[src/rtl/uart_rx.sv]
// uart_rx: 8N1 UART receiver clocked by a baud*OVERSAMPLE tick.
// Synchronises rx, qualifies the start bit, majority-votes three mid-bit
// samples per bit and emits one-cycle rx_valid / frame_err pulses.
// The shift register assumes DATA_BITS >= 2.
module uart_rx #(
  parameter int DATA_BITS  = 8,
  parameter int OVERSAMPLE = 16
) (
  input  logic                 clk,
  input  logic                 rst_n,
  input  logic                 baud_tick,
  input  logic                 rx,
  output logic [DATA_BITS-1:0] rx_data,
  output logic                 rx_valid,
  output logic                 frame_err,
  output logic                 busy
);

  localparam int SW = $clog2(OVERSAMPLE);
  localparam int BW = $clog2(DATA_BITS) + 1;

  localparam logic [SW-1:0] S_LAST = SW'(OVERSAMPLE - 1);
  localparam logic [SW-1:0] S_M0   = SW'(OVERSAMPLE / 2 - 1);
  localparam logic [SW-1:0] S_M1   = SW'(OVERSAMPLE / 2);
  localparam logic [SW-1:0] S_M2   = SW'(OVERSAMPLE / 2 + 1);
  localparam logic [BW-1:0] B_LAST = BW'(DATA_BITS - 1);

  typedef enum logic [2:0] {IDLE, START, DATA, STOP, BRK} state_t;

  state_t                 state_q, state_d;
  logic                   rx_meta_q, rx_meta_d;
  logic                   rx_s_q, rx_s_d;
  logic [SW-1:0]          s_cnt_q, s_cnt_d;
  logic [BW-1:0]          bit_cnt_q, bit_cnt_d;
  logic [1:0]             samp_q, samp_d;
  logic [DATA_BITS-1:0]   shift_q, shift_d;
  logic [DATA_BITS-1:0]   rx_data_q, rx_data_d;
  logic                   rx_valid_q, rx_valid_d;
  logic                   frame_err_q, frame_err_d;

  logic vote, vote_pt, bit_end;

  // Third sample is the live synchronised line on the vote tick.
  assign vote    = (samp_q[0] & samp_q[1]) | (samp_q[0] & rx_s_q) | (samp_q[1] & rx_s_q);
  assign vote_pt = (s_cnt_q == S_M2);
  assign bit_end = (s_cnt_q == S_LAST);

  // State and datapath registers; the synchroniser resets to idle-high.
  always_ff @(posedge clk or negedge rst_n) begin
    if (!rst_n) begin
      state_q     <= IDLE;
      rx_meta_q   <= 1'b1;
      rx_s_q      <= 1'b1;
      s_cnt_q     <= '0;
      bit_cnt_q   <= '0;
      samp_q      <= '0;
      shift_q     <= '0;
      rx_data_q   <= '0;
      rx_valid_q  <= 1'b0;
      frame_err_q <= 1'b0;
    end else begin
      state_q     <= state_d;
      rx_meta_q   <= rx_meta_d;
      rx_s_q      <= rx_s_d;
      s_cnt_q     <= s_cnt_d;
      bit_cnt_q   <= bit_cnt_d;
      samp_q      <= samp_d;
      shift_q     <= shift_d;
      rx_data_q   <= rx_data_d;
      rx_valid_q  <= rx_valid_d;
      frame_err_q <= frame_err_d;
    end
  end

  // Next state: only advances on baud ticks.
  always_comb begin
    state_d = state_q;
    if (baud_tick) begin
      case (state_q)
        IDLE:    if (!rx_s_q) state_d = START;
        START:   if (vote_pt && vote) state_d = IDLE;
                 else if (bit_end)    state_d = DATA;
        DATA:    if (bit_end && bit_cnt_q == B_LAST) state_d = STOP;
        STOP:    if (vote_pt) state_d = vote ? IDLE : BRK;
        BRK:     if (rx_s_q) state_d = IDLE;
        default: state_d = IDLE;
      endcase
    end
  end

  // Counters, sampling, shifting and the registered output pulses.
  always_comb begin
    rx_meta_d   = rx;
    rx_s_d      = rx_meta_q;
    s_cnt_d     = s_cnt_q;
    bit_cnt_d   = bit_cnt_q;
    samp_d      = samp_q;
    shift_d     = shift_q;
    rx_data_d   = rx_data_q;
    rx_valid_d  = 1'b0;
    frame_err_d = 1'b0;
    if (baud_tick) begin
      // Restart the bit timer on any state change so each state starts at 0.
      if (state_q == IDLE || state_q == BRK || state_d != state_q || bit_end)
        s_cnt_d = '0;
      else
        s_cnt_d = s_cnt_q + SW'(1);
      if (s_cnt_q == S_M0) samp_d[0] = rx_s_q;
      if (s_cnt_q == S_M1) samp_d[1] = rx_s_q;
      if (state_q == START && bit_end) bit_cnt_d = '0;
      if (state_q == DATA) begin
        if (vote_pt) shift_d = {vote, shift_q[DATA_BITS-1:1]};
        if (bit_end && bit_cnt_q != B_LAST) bit_cnt_d = bit_cnt_q + BW'(1);
      end
      if (state_q == STOP && vote_pt) begin
        if (vote) begin
          rx_data_d  = shift_q;
          rx_valid_d = 1'b1;
        end else begin
          frame_err_d = 1'b1;
        end
      end
    end
  end

  // Outputs straight from registers; busy decodes the state.
  always_comb begin
    rx_data   = rx_data_q;
    rx_valid  = rx_valid_q;
    frame_err = frame_err_q;
    busy      = (state_q != IDLE);
  end

endmodule

[config.mk]
export PLATFORM = asap7
export DESIGN_NAME = uart_rx
export DESIGN_NICKNAME = d
export VERILOG_FILES = /design/src/rtl/uart_rx.sv
export SDC_FILE = /design/constraint.sdc
export NUM_CORES = 1
export LEC_CHECK = 0
export BUFFER_PORTS_ARGS = -buffer_cell BUFx2_ASAP7_75t_R
export CORE_ASPECT_RATIO = 2
export CORE_MARGIN = 2
export CORE_UTILIZATION = 45
export CORNER = BC
export DETAILED_ROUTE_END_ITERATION = 8
export GPL_ROUTABILITY_DRIVEN = 1
export HOLD_SLACK_MARGIN = 3.0
export PLACE_DENSITY = 0.63
export SLEW_MARGIN = 20
export SYNTH_ARGS = -nofsm -noshare
export SYNTH_HDL_FRONTEND = slang
export SYNTH_SLANG_ARGS = --single-unit
[constraint.sdc]
# times in ps, capacitances in fF
create_clock -name clk -period 320 [get_ports clk]
set_input_delay 48 -clock clk [delete_from_list [all_inputs] [get_ports clk]]
set_output_delay 48 -clock clk [all_outputs]
set_load 2 [all_outputs]
==> out/summary.txt, run 1 <==
Finish-stage setup viols: 0
ANT nets after route: 0
final hold viol count: 0
H-tree levels: 2
Max-Cap Viols: 0
drt first pass iters: 3
Crit path arrival time: 257 ps
share of layout cells above drive strength 1: 29.03%
Clock Pin Slew Worst Setup and Hold Paths: 23 ps
leakage: 14.25 nW
vias in the first global route: 1,577
Post-synth ARST share: 100.0%
origin of the critical flop-to-flop path: s_cnt_q[1]
skew final: 3.358 ps
chip width: 9.244 µm
nets@finish: 220
Worst EP required: 345 ps
DR vias/cell: 5.488
DRC Markers: 0
pwr/cell area: 18,280 nW/µm²
Rel. slew slack: 66.71%
CP max FO: 16
gp weighted congestion: 0.5465
GRT Resource Usage Total: 4.195%
post-CTS setup buffer count: 0
Site Rows: 38
CTS sink cnt: 33
Netlist cell types: 32
FF-to-FF End: rx_data[2]
WS Path Type: reg -> reg
Post-Layout Inst Area: 29.67 µm²
Crit. End Element: register
hold path endpoint: rx_meta_q
DRT Wirelength: 430 µm
setup TNS: 0 ps
class of the worst hold path: in -> reg
sequential element share of the synthesized area: 50.53%
FF+latch count, synth: 33
insertion delay to the later sink of the worst-skew pair: 38 ps
Area after DPL: 28.65 µm²
r2r setup slk: 87 ps
cell with the most instances after synthesis: DFFASRHQNx1
top cell type by total area after synthesis: DFFASRHQNx1
maximum vdd drop: 8616 µV
synth warn: 1
Final Max Slew Viols: 0
Mapped Cells: 169
CTS buffer count: 5
RSZ-0062 raised after global routing: no
io pins: 15
Min-Delay Path Depth: 2
Root Buffer: BUFx2
largest net degree at the start of global routing: 34
cell area after synthesis: 24.76 µm²
deepest clock path buffer count: 2
Fill cells: 316
final period utilization: 72.79%
CTS tree: done
worst r2r path cells: 5
top_reg_cell synth: DFFASRHQNx1
final HPWL from detailed placement: 333.4 µm
GR Overflow Total: 0
min Tclk post-route: 232.9 ps
first-pass GRT wire length: 732 µm
synth cell count leaders: DFFASRHQNx1, INVx1, NAND2x1, OA21x2, AND2x2
IO Port Bufs: 14
largest cells by area after synthesis: DFFASRHQNx1, OA21x2, NAND2x1
source of the worst hold timing path: rx
area grow syn2layout: 19.85%
ant diodes: 0
f_max: 4.293 GHz
outcome: finished clean
crit start category: register
Die ar.: 133.9 µm²
Die Height: 14.49 µm
core area: 53.19 µm²
Initial Util: 46.55%
Wirelength per Cell: 1.468 µm
top-area cell type share of the netlist area: 50.53%
Worst Tran Pin Value: 106.5 ps
initial drt markers: 45
via count: 1,608
syn avg cell area: 0.1465 µm²
cells by family (layout without fill, tap and decap cells):
kind of cell,after synthesis,in the layout,synth area share (%)
AOI/OAI and AO/OA,36,36,15.84
xor gates and xnor gates,2,2,1.296
adders and majority gates,1,1,0.5300
buffers and inverters,34,50,7.833
DFF,33,33,50.53
other,1,33,0.1767
and+or+nand+nor,62,62,23.79
per-layer routing:
layer / vias up / wire length, µm / track usage, %
M1: 622 / - / -
M2: 918 / 138 / 7.158
M3: 55 / 254 / 9.704
M4: 13 / 26 / 1.611
M5: 0 / 11 / 1.686
M6: 0 / 0 / 0
M7: - / 0 / 0
through the flow:
stage                     util [%]  instances  hold slack (ps)  power, mW  setup WS (ps)
after floorplan                  -        201            22.21     0.3929          103.4
after global placement       53.87        284            31.32     0.4218          94.94
after detailed placement     53.87        284            31.86     0.4250          91.55
after CTS                    55.65        292            4.923     0.5466          88.57
after global routing         55.78        293            14.49     0.5637          80.32
final                        55.78        293            17.92     0.5423          87.08
cells in the final DEF (no fill, tap or decap), drive strengths merged:
| master | instances |
|---|---|
| XNOR2 | 2 |
| AOI221 | 1 |
| AOI22 | 1 |
| NOR2 | 6 |
| NOR3 | 1 |
| AND4 | 4 |
| AND5 | 4 |
| INV | 27 |
| OR5 | 2 |
| NAND2 | 15 |
| OR4 | 4 |
| OR3 | 4 |
| OA21 | 13 |
| OA211 | 1 |
| MAJ | 1 |
| AND3 | 9 |
| AOI21 | 7 |
| AO21 | 10 |
| TIEHI | 33 |
| BUF | 23 |
| AOI211 | 1 |
| DFFASRHQN | 33 |
| OAI21 | 2 |
| OR2 | 2 |
| AND2 | 11 |
layout make-up:
| type | count | area, µm² | area share (%) |
|---|---|---|---|
| multi-input combinational | 101 | 10.26 | 34.59 |
| clock buffer | 8 | 0.9477 | 3.194 |
| timing repair buffer | 15 | 1.094 | 3.686 |
| tie | 33 | 1.443 | 4.865 |
| tap | 76 | 2.216 | 7.469 |
| inverter | 27 | 1.196 | 4.029 |
| sequential | 33 | 12.51 | 42.16 |
report_power, final:
group | total (mW) | switching [mW] | internal (mW) | leakage, nW
registers | 0.232 | 0.0409 | 0.192 | 3.82
clock network | 0.123 | 0.0528 | 0.0699 | 0.750
logic | 0.187 | 0.0931 | 0.0940 | 9.68
total | 0.542 | 0.187 | 0.355 | 14.3
how the worst max path moves through the flow:
stage,from,to,slack (ps),cells after the start
finish,s_cnt_q[1],rx_data[2],87,5
global route,state_q[0],rx_data[7],80,4
CTS,s_cnt_q[1],rx_data[1],89,5
detailed placement,state_q[0],rx_data[7],92,4
global placement,s_cnt_q[1],rx_data[7],95,5
floorplan,s_cnt_q[1],rx_data[0],103,6
what timing repair did:
action                     in CTS  in global routing
setup endpoints to repair       0                  0
hold buffers                    0                  1
gates resized for setup         0                  0
hold endpoints to repair        0                  1
state kept, by name, indices dropped and copies added, names as in the netlist:
signal,count
s_cnt_q,4
rx_valid,1
bit_cnt_q,4
shift_q,8
samp_q,2
frame_err,1
rx_data,8
rx_meta_q,1
state_q,3
rx_s_q,1
worst max-delay path, cell delays in order, from the launching register on:
cell         delay [ps]
DFFASRHQNx1          61
NAND2x1              13
OR3x2                29
INVx1                15
AND5x1               68
OA21x2               28
(Power assumes the default switching activity.)
==> inputs of run 2 (changes only) <==
--- a/config.mk
+++ b/config.mk
@@ -13,7 +13,7 @@
 export DETAILED_ROUTE_END_ITERATION = 8
 export GPL_ROUTABILITY_DRIVEN = 1
 export HOLD_SLACK_MARGIN = 3.0
-export PLACE_DENSITY = 0.63
+export PLACE_DENSITY = 0.65
 export SLEW_MARGIN = 20
 export SYNTH_ARGS = -nofsm -noshare
 export SYNTH_HDL_FRONTEND = slang
==> constraint.sdc (replaced) <==
# times in ps, capacitances in fF
create_clock -name clk -period 190 [get_ports clk]
set_input_delay 28.5 -clock clk [delete_from_list [all_inputs] [get_ports clk]]
set_output_delay 28.5 -clock clk [all_outputs]
set_load 2 [all_outputs]
==> run 2 against run 1 <==
  * The run now ends with negative setup slack unresolved
  * Global-route usage rose by 0.33 points
  * Cell area rose by 13%
  * Combinational power up 150%
  * Count of clock-buffer cells in the layout did not move
  * Register-to-register slack worse by 93 ps
  * Flip-flop and latch count stayed put
  * Sequential power up 58%
  * Critical path type unchanged
  * Critical endpoint is now s_cnt_q[1]
==> out/summary.txt, run 2 (synthesis gave the netlist of run 1 again) <==
Rel. slew slack: 82.04%
CTS tree: done
Crit. End Element: register
final worst slack: -6.402 ps
core area: 53.19 µm²
Die Height: 14.49 µm
Site Rows: 38
final period utilization: 103.4%
M3 Wirelength: 285 µm
min Tclk post-route: 196.4 ps
Worst EP required: 224 ps
DRC Markers: 0
skew final: 2.830 ps
final hold viol count: 0
leakage: 18.49 nW
dpl cells: 308
failing checks: negative setup slack
M2 WL: 151 µm
final HPWL from detailed placement: 369 µm
Final Max Slew Viols: 0
crit start category: register
first-pass GRT wire length: 797 µm
area grow syn2layout: 35.51%
initial drt markers: 33
Crit path arrival time: 231 ps
Die ar.: 133.9 µm²
Max-Cap Viols: 0
Worst Tran Pin Value: 57.46 ps
IO Port Bufs: 14
Final Non-Filler Cells: 329
deepest clock path buffer count: 2
Clock Pin Slew Worst Setup and Hold Paths: 21 ps
maximum vdd drop: 12,180 µV
f_max: 5.092 GHz
share of layout cells above drive strength 1: 41.90%
pwr/cell area: 30,620 nW/µm²
CTS sink cnt: 33
largest net degree at the start of global routing: 19
ant diodes: 0
outcome: finished, violations left
Critical Path Slowest Stage Cell: DFFASRHQNx1
Wirelength per Cell: 1.438 µm
critical-path cell list: OR4x2 > OR5x1 > AO21x2 > AO21x2 > AND5x1 > OR3x2
DRT Wirelength: 473 µm
CP max FO: 4
class of the worst hold path: in -> reg
WS Path Type: reg -> reg
H-tree levels: 2
GR Overflow Total: 0
Finish-stage setup viols: 4
nets@finish: 256
CP most frequent cell: AO21x2
Fill cells: 298
Pwr Total: 1.027 mW
Root Buffer: BUFx2
via count: 1,725
RSZ-0062 raised after global routing: yes
DR vias/cell: 5.243
insertion delay to the later sink of the worst-skew pair: 38 ps
gp weighted congestion: 0.5325
Initial Util: 46.55%
DR top layer: M5
most frequent cells in the layout: DFFASRHQNx1, TIEHIx1, BUFx3, INVx1, BUFx2
vias in the first global route: 1,694
chip width: 9.244 µm
io pins: 15
drt first pass iters: 4
GRT Resource Usage Total: 4.523%
M4 routed WL: 25 µm
ANT nets after route: 0
CTS buffer count: 5
CP peak stage delay: 47 ps
run 2: final cells by class:
type,count,area (µm²),share of cell area [%]
tap,76,2.216,6.606
multi-input combinational,101,10.64,31.73
timing repair buffer,51,4.607,13.73
clock buffer,8,0.9040,2.694
tie,33,1.443,4.302
sequential,33,12.51,37.29
inverter,27,1.225,3.651
run 2: per-stage QoR:
step                      utilization (%)  setup TNS, ps  cell area, µm²  hold slack [ps]  worst slack (ps)
after floorplan                         -         -81.76           26.42            2.708            -16.70
after global placement              58.50         -3.518           31.11            29.66            -1.840
after global routing                63.08         -27.46           33.55            9.094            -8.743
final                               63.08         -12.04           33.55            11.05            -6.402
after detailed placement            58.50         -31.63           31.11            29.76            -5.661
after CTS                           61.84         -11.70           32.89            3.684            -5.209
run 2: what timing repair did:
action | CTS | global route
pin swaps | 5 | 3
hold buffers | 3 | 1
resized for setup | 1 | 6
setup buffers | 6 | 3
setup endpoints to repair | 22 | 18
hold endpoints to repair | 16 | 4
run 2: per-layer routing:
metal	global-route usage [%]	vias up
M3	11.12	50
M6	0	0
M7	0	-
M5	1.568	0
M4	1.492	15
M2	7.381	966
M1	-	694
run 2: report_power, final:
part / switching (mW) / internal, mW / total, mW
combinational: 0.215 / 0.247 / 0.462
clock: 0.0871 / 0.113 / 0.200
sequential: 0.0435 / 0.322 / 0.366
run 2: path summary, 6_finish.rpt:
kind / startpoint / endpoint / slack (ps) / cells after the start
setup / recovery: s_cnt_q[3] / s_cnt_q[1] / -6 / 6
min in group asynchronous: rst_n / rx_data[7] / 15 / 3
hold reg to reg: rx_meta_q / rx_s_q / 32 / 1
setup reg to reg: s_cnt_q[3] / s_cnt_q[1] / -6 / 6
hold / removal: rx / rx_meta_q / 11 / 3
max in group asynchronous: rst_n / bit_cnt_q[1] / 119 / 4
run 2: worst max-delay path, delay by kind of cell (launching register included):
family           cells  cell delay (ps)
AND/OR/NAND/NOR      4              105
AO/OA/AOI/OAI        2               40
flip-flops           1               47
==> inputs of run 3 (changes only) <==
--- a/config.mk
+++ b/config.mk
@@ -14,6 +14,7 @@
 export GPL_ROUTABILITY_DRIVEN = 1
 export HOLD_SLACK_MARGIN = 3.0
 export PLACE_DENSITY = 0.65
+export SETUP_SLACK_MARGIN = 15.0
 export SLEW_MARGIN = 20
 export SYNTH_ARGS = -nofsm -noshare
 export SYNTH_HDL_FRONTEND = slang
==> run 3 against run 2 <==
  * The run still ends with negative setup slack unresolved
  * Worst setup slack improved by 2.6 ps
  * Sequential share of layout area up 0.21 points
  * Clock skew increased by 0.13 ps
==> out/summary.txt, run 3 (synthesis gave the netlist of run 1 again) <==
Pwr Total: 0.9719 mW
final hold viol count: 0
combinational power share: 46.1%
DRC Markers: 0
M4 routed WL: 30 µm
Site Rows: 38
skew final: 2.960 ps
worst r2r path cells: 6
nets@finish: 253
chip width: 9.244 µm
WS Path Type: reg -> reg
Root Buffer: BUFx2
ANT nets after route: 0
io pins: 15
DRT Wirelength: 488 µm
clock share of power: 16.4%
CP endpoint: s_cnt_q[2]
final period utilization: 102.0%
Psw: 0.3460 mW
r2r setup slk: -4 ps
IO Port Bufs: 14
core area: 53.19 µm²
crit start category: register
CP max FO: 4
Wirelength per Cell: 1.497 µm
Rel. slew slack: 80.31%
most frequent cells in the layout: DFFASRHQNx1, TIEHIx1, BUFx3, INVx1, BUFx2
origin of the critical flop-to-flop path: s_cnt_q[0]
DR vias/cell: 5.282
CTS tree: done
Worst Tran Pin Value: 63.02 ps
drt first pass iters: 3
Worst EP required: 218 ps
pwr/cell area: 29,130 nW/µm²
Seq pwr share: 37.5%
vias in the first global route: 1,757
largest net degree at the start of global routing: 19
Finish-stage setup viols: 4
worst setup path start: s_cnt_q[0]
Net Sw Frac: 35.60%
Crit. End Element: register
FF-to-FF End: s_cnt_q[2]
final worst slack: -3.754 ps
GR Overflow Total: 0
share of layout cells above drive strength 1: 42.00%
ant diodes: 0
gp weighted congestion: 0.5361
Die ar.: 133.9 µm²
CTS buffer count: 5
Clock Pin Slew Worst Setup and Hold Paths: 23 ps
RSZ-0062 raised after global routing: yes
deepest clock path buffer count: 2
outcome: finished, violations left
failing checks: negative setup slack
area of the multi-input gates: 10.94 µm²
leakage: 18.36 nW
area grow syn2layout: 34.75%
M3 Wirelength: 306 µm
Final Non-Filler Cells: 326
Initial Util: 46.55%
H-tree levels: 2
class of the worst hold path: in -> async
via count: 1,722
M2 WL: 140 µm
CTS sink cnt: 33
Post-Route Utilization: 62.72%
Die Height: 14.49 µm
Final Max Slew Viols: 0
insertion delay to the later sink of the worst-skew pair: 39 ps
Fill cells: 313
min Tclk post-route: 193.8 ps
final HPWL from detailed placement: 376.9 µm
Internal: 0.6258 mW
first-pass GRT wire length: 809 µm
dpl cells: 307
register area: 12.51 µm²
worst slack, placed: -3.475 ps
f_max: 5.161 GHz
setup TNS: -7.055 ps
GRT Resource Usage Total: 4.712%
Max-Cap Viols: 0
Crit path arrival time: 222 ps
initial drt markers: 18
maximum vdd drop: 13,620 µV
[run 3: layout make-up]
cell class,instances,area share (%)
Sequential cell,33,37.50
Multi-Input combinational cell,101,32.78
Timing Repair Buffer,48,13.02
Tap cell,76,6.643
Tie cell,33,4.327
Inverter,27,3.671
Clock buffer,7,1.836
Clock inverter,1,0.2185
[run 3: repair_timing]
item | in CTS | in global routing
setup endpoints to repair | 26 | 28
setup buffers | 5 | 2
resized for setup | 7 | 6
hold buffers | 3 | 0
gates cloned | 1 | 0
pin swaps | 2 | 10
endpoints found under the hold margin | 18 | 0
[run 3: per-stage QoR]
step                instance area [µm²]  hold slack, ps
global placement                  31.04           29.79
finish                            33.36           4.498
global route                      33.36           3.597
CTS                               32.81           5.412
detailed placement                31.04           29.67
floorplan                         26.51           2.708
[run 3: power groups by stage]
stage	clock network (mW)	registers (mW)	logic [mW]
after floorplan	0	0.376	0.288
after global placement	0	0.372	0.417
after detailed placement	0	0.373	0.421
after CTS	0.161	0.367	0.436
after global routing	0.171	0.369	0.468
final	0.159	0.365	0.448
[run 3: per-layer routing]
layer,GRT usage (%),part of all wire [%],vias up
M7,0,0,-
M6,0,0,0
M5,1.656,2.3,0
M4,1.760,6.1,11
M3,11.58,63,54
M2,7.483,29,969
M1,-,-,688
[run 3: how the worst min path moves through the flow]
stage                     startpoint         end  slack (ps)  depth (start not counted)
after floorplan                rst_n   rx_meta_q           3                          0
final                          rst_n  rx_data[7]           4                          2
after CTS                      rst_n  s_cnt_q[3]           5                          2
after detailed placement          rx   rx_meta_q          30                          1
after global placement            rx   rx_meta_q          30                          1
after global routing           rst_n  s_cnt_q[0]           4                          2
[run 3: worst max-delay path, stage by stage (launching register included)]
cell and delay [ps]:
DFFASRHQNx1 46, OR4x2 39, AND4x2 18, AOI221x1 18
AO21x2 21, AND3x1 21, OA211x2 20
